==> src/rtl/reg_file_pkg.sv <==
// Shared processor constants and types for the integer register file.
package reg_file_pkg;

  localparam int XLEN   = 32;
  localparam int NREGS  = 32;
  localparam int ADDR_W = 5;

  typedef logic [ADDR_W-1:0] reg_idx_t;
  typedef logic [XLEN-1:0]   xlen_t;

endpackage

==> src/rtl/reg_file_register.sv <==
// One architectural register: loads data_i when WriteEn is high, clears on synchronous reset.
module reg_file_register
  import reg_file_pkg::*;
#(
  parameter int WIDTH = XLEN
) (
  input  logic             clk,
  input  logic             reset,
  input  logic             WriteEn,
  input  logic [WIDTH-1:0] data_i,
  output logic [WIDTH-1:0] data_o
);

  logic [WIDTH-1:0] data_q, data_d;

  always_comb begin
    data_d = data_q;
    if (WriteEn) data_d = data_i;
  end

  // Reset wins over a simultaneous write so no partial write survives.
  always_ff @(posedge clk) begin
    if (reset) data_q <= '0;
    else       data_q <= data_d;
  end

  assign data_o = data_q;

endmodule

==> src/rtl/reg_file.sv <==
// Two-read, one-write register file with x0 hardwired to zero and a WB->ID
// write-before-read bypass on both read ports.
module reg_file
  import reg_file_pkg::*;
#(
  parameter int XLEN   = reg_file_pkg::XLEN,
  parameter int NREGS  = reg_file_pkg::NREGS,
  parameter int ADDR_W = reg_file_pkg::ADDR_W
) (
  input  logic              clk,
  input  logic              reset,
  input  logic [ADDR_W-1:0] ReadReg1,
  input  logic [ADDR_W-1:0] ReadReg2,
  input  logic [ADDR_W-1:0] WriteReg,
  input  logic [XLEN-1:0]   WriteData,
  input  logic              RegWrite,
  output logic [XLEN-1:0]   ReadData1,
  output logic [XLEN-1:0]   ReadData2
);

  logic [NREGS-1:0] writeEn;
  logic [XLEN-1:0]  regVal [NREGS];
  logic             bypassValid;

  always_comb begin
    writeEn = '0;
    if (RegWrite) writeEn[WriteReg] = 1'b1;
    writeEn[0] = 1'b0;
  end

  assign regVal[0] = '0;

  for (genvar i = 1; i < NREGS; i++) begin : gRegs
    reg_file_register #(
      .WIDTH (XLEN)
    ) uReg (
      .clk     (clk),
      .reset   (reset),
      .WriteEn (writeEn[i]),
      .data_i  (WriteData),
      .data_o  (regVal[i])
    );
  end

  // Bypass is suppressed while reset is asserted: the write will not land.
  assign bypassValid = RegWrite && !reset && (WriteReg != '0);

  always_comb begin
    ReadData1 = regVal[ReadReg1];
    if (bypassValid && (WriteReg == ReadReg1)) ReadData1 = WriteData;
    if (ReadReg1 == '0) ReadData1 = '0;

    ReadData2 = regVal[ReadReg2];
    if (bypassValid && (WriteReg == ReadReg2)) ReadData2 = WriteData;
    if (ReadReg2 == '0) ReadData2 = '0;
  end

endmodule

==> config.mk <==
export PLATFORM = asap7
export DESIGN_NAME = reg_file
export DESIGN_NICKNAME = d
export VERILOG_FILES = /design/src/rtl/reg_file_pkg.sv /design/src/rtl/reg_file_register.sv /design/src/rtl/reg_file.sv
export SDC_FILE = /design/constraint.sdc
export NUM_CORES = 2
export LEC_CHECK = 0
export BUFFER_PORTS_ARGS = -buffer_cell BUFx2_ASAP7_75t_R
export CAP_MARGIN = 0
export CORE_MARGIN = 2
export CORE_UTILIZATION = 40
export CORNER = WC
export DETAILED_ROUTE_END_ITERATION = 6
export PLACE_DENSITY = 0.6
export SETUP_SLACK_MARGIN = 10.0
export SLEW_MARGIN = 20
export SYNTH_ARGS = -nofsm -noshare
export SYNTH_HDL_FRONTEND = slang
export SYNTH_HIERARCHICAL = 1
export SYNTH_MINIMUM_KEEP_SIZE = 0
export SYNTH_SLANG_ARGS = --single-unit
==> constraint.sdc <==
# times in ps, capacitances in fF
create_clock -name clk -period 530 [get_ports clk]
set_input_delay 26.5 -clock clk [delete_from_list [all_inputs] [get_ports clk]]
set_output_delay 26.5 -clock clk [all_outputs]
set_load 2 [all_outputs]
==> impl_metrics.yaml <==
sta:
  fin_skew_ps: 0
  whs_ps: 15.8
  max_freq_mhz: 1580
  period_minus_slack_ps: 633
  hold_viol: 0
  setup_viol: 64
  timing.slew.headroom_pct: 21.9
  rsz0062_at_grt: "yes"
  finalCritPeriodShare_pct: 119
  worst_slew_pin_slew_ps: 250
  setup_ws_ps: -103
  drv_slew: 0
setup_path:
  worst_ep_required_time_ps: 503
  cp-end-kind: "output port"
  crit_fanout: 2
  cp_slowest_cell: "DFFHQNx1"
  start_kind: "flop"
  crit_arrival_ps: 606
  slowest_delay_ps: 84
  worstPathCellList: "INVx1, AND2x2, AO21x1, AO222x2, OR2x2, OA211x2, AO32x1, BUFx3"
  path_class: "flop to output port"
floorplanning:
  rows: 185
  die_w_um: 54.3
  start_util_pct: 40.4
  dieArea_um2: 2950
  die_height_um: 54.3
  io_pins: 114
  coreArea_um2: 2510
clocking:
  cts.path.max_buffers: 3
  cts_inserted_buffers: 61
  cts_root_buf: "BUFx16f"
  clock_sinks: 992
  cts_tree: "done"
  h-tree-depth: 2
  clock_latency_ps: 140
  path_clk_slew_ps: 26
power_and_ir_drop:
  p_clk_share_pct: 42.8
  leakage_nw: 15100
  power_density_nw_per_um2: 4000
  p_int_mw: 3.13
  switching_share_pct: 25.3
  comb_power_share_pct: 15.0
  peakVddDrop_mv: 3.11
  switching_power_mw: 1.07
  power_frac_seq_pct: 42.3
drt:
  drt_iter0_drc: 1726
  avgViaCountPerCell: 8.23
  drc: 0
  post_drt_wl_per_cell_um: 3.30
  num_vias: 77800
  routed_wl_mm: 31.2
  dr.pass1.iters: 5
  antenna_left: 0
grt:
  grt_max_degree: 62
  grtUsagem3_pct: 25.0
  grt.busiest_layer: "M2"
  grt_use_total_pct: 12.1
  grt_pass1_vias: 66700
  m2_usage_pct: 27.3
  grt-ovfl-total: 0
  grt_first_pass_wirelength_mm: 43.5
  m4_usage_pct: 3.33
run_status:
  status: "finished, violations left"
  violations: "setup timing"
yosys:
  ys_warn_count: 63
  syn-num-nets: 8835
  syn_avg_cell_area_um2: 0.115
  synth_seq_area_share_pct: 28.6
  synth-seq-cells: 992
  netlist.area_leader.share_pct: 28.6
  synth_cell_types: 35
  syn_area_um2: 1010
  synth_top_cell_by_area: "DFFHQNx1"
  syn_inst: 8785
  synthTopCellsByArea: "DFFHQNx1 (29%), AOI21x1 (12%), NAND2x1 (11%)"
final_layout:
  nets: 8899
  final_cells: 9456
  multiInputGateArea_um2: 583
  design_area_um2: 1050
  nFillCells: 12600
  areaGrowthSynthToFinish_pct: 3.94
  antennaDiodeCount: 0
  largest_reg_flops: 992
  seqCellArea_um2: 289
  drive_above_1_share_pct: 36.6
placed_design:
  dpl_cell_area_um2: 1000
  post-place-cells: 9187
  io_buffers: 113
  gp_congestion: 0.610
  post-dp-hpwl_mm: 21.3
worst_hold_path:
  hold_path.class: "input pin to flop"
job:
  timing.max_cap.violations: 0
==> metal layers <==
metal	wire length, um	vias to the layer above
M7	23	-
M6	7	12
M5	1230	23
M4	3690	581
M3	15000	5465
M2	11300	43300
M1	-	28400
==> timing repair <==
action / 4_1_cts / 5_1_grt
gates resized for setup: 171 / 13
pin swaps: 190 / 80
setup buffers: 52 / 41
hold buffers: 60 / 0
endpoints found under the setup margin: 64 / 64
endpoints found under the hold margin: 305 / 0
==> area by class of cell <==
type,instances,area share (%)
Clock buffer,96,3.17
Clock inverter,17,0.187
Inverter,1158,4.87
Multi-Input combinational cell,5866,55.4
Sequential cell,992,27.5
Tap cell,557,1.54
Timing Repair Buffer,770,7.35
==> final timing paths <==
| check | startpoint | end | slack [ps] | depth (start not counted) |
|---|---|---|---|---|
| max | gRegs[21].uReg/data_o[3] | ReadData1[3] | -103 | 8 |
| min | WriteData[5] | gRegs[1].uReg/data_o[5] | 16 | 4 |
| max reg2reg | gRegs[22].uReg/data_o[12] | gRegs[22].uReg/data_o[12] | 305 | 4 |
| min reg2reg | gRegs[27].uReg/data_o[11] | gRegs[27].uReg/data_o[11] | 98 | 2 |
==> layout by cell type (no fill, tap or decap), types with 6 or more instances in the layout <==
master / netlist / layout
OAI21x1: 42 / 42
OA211x2: 400 / 400
AO222x2: 66 / 66
AO221x1: 33 / 33
AOI211x1: 19 / 19
INVx3: 1 / 12
AND4x1: 8 / 8
BUFx6f: 99 / 215
AO32x2: 0 / 10
OR2x4: 124 / 124
NOR2x1: 78 / 77
AO33x2: 6 / 6
AO21x1: 803 / 793
AO21x2: 0 / 10
OR2x2: 1015 / 1015
BUFx3: 190 / 135
AO32x1: 33 / 23
INVx1: 1155 / 1138
OA21x2: 56 / 56
AND3x1: 44 / 42
DFFHQNx1: 992 / 992
XNOR2x2: 10 / 10
AOI221x1: 32 / 32
OA33x2: 35 / 35
AOI21x1: 1024 / 1024
BUFx10: 0 / 13
NAND2x1: 1264 / 1264
BUFx5: 0 / 50
OR3x1: 97 / 97
INVx2: 2 / 15
BUFx2: 348 / 372
AND2x2: 584 / 584
AO22x1: 88 / 58
BUFx24: 0 / 66
AO22x2: 0 / 30
==> cells by family (layout without fill, tap and decap cells) <==
kind of cell	count (synthesis)	in the layout	share of synthesized area [%]
buf+inv	1927	2041	13.9
xor+xnor	10	10	0.158
compound gates	2638	2638	29.1
simple gates	3218	3218	28.2
flops	992	992	28.6
==> power by group through the flow <==
stage	sequential, mW	combinational, mW	clock, mW
final	1.78	0.631	1.80
after global routing	1.78	0.649	1.86
after CTS	1.78	0.623	1.80
after detailed placement	1.84	0.591	0
after global placement	1.84	0.589	0
after floorplan	1.84	0.418	0
==> cell usage after synthesis <==
cell	number
XNOR2x2	10
AO221x1	33
INVx2	2
BUFx3	190
INVx1	1155
AND4x1	8
BUFx4f	5
DFFHQNx1	992
AND2x4	1
AND2x2	584
OR3x1	97
OA211x2	400
AO222x2	66
INVx3	1
BUFx12f	127
NOR3x1	2
AO21x1	803
AO33x2	6
OA33x2	35
OR2x4	124
AO32x1	33
AND5x2	1
AND3x1	44
OR2x2	1015
OA21x2	56
BUFx6f	99
BUFx2	348
OAI21x1	42
NOR2x1	78
AOI21x1	1024
OAI22x1	1
NAND2x1	1264
AOI211x1	19
AOI221x1	32
AO22x1	88
==> critical path, delay by kind of cell (launching register included) <==
kind	cells	cell delay [ps]
simple gates	2	69
buf+inv	2	67
compound gates	4	241
flops	1	84
==> stage by stage <==
stage	setup TNS, ps	power, mW	util [%]	setup WS, ps
2_1_floorplan	0	2.25	-	101
3_3_place_gp	-611	2.43	39.9	-40.8
3_5_place_dp	-685	2.43	39.9	-37.5
4_1_cts	-4914	4.20	41.8	-111
5_1_grt	-4982	4.29	41.9	-110
6_report	-3502	4.21	41.9	-103
(Power assumes the default switching activity.)
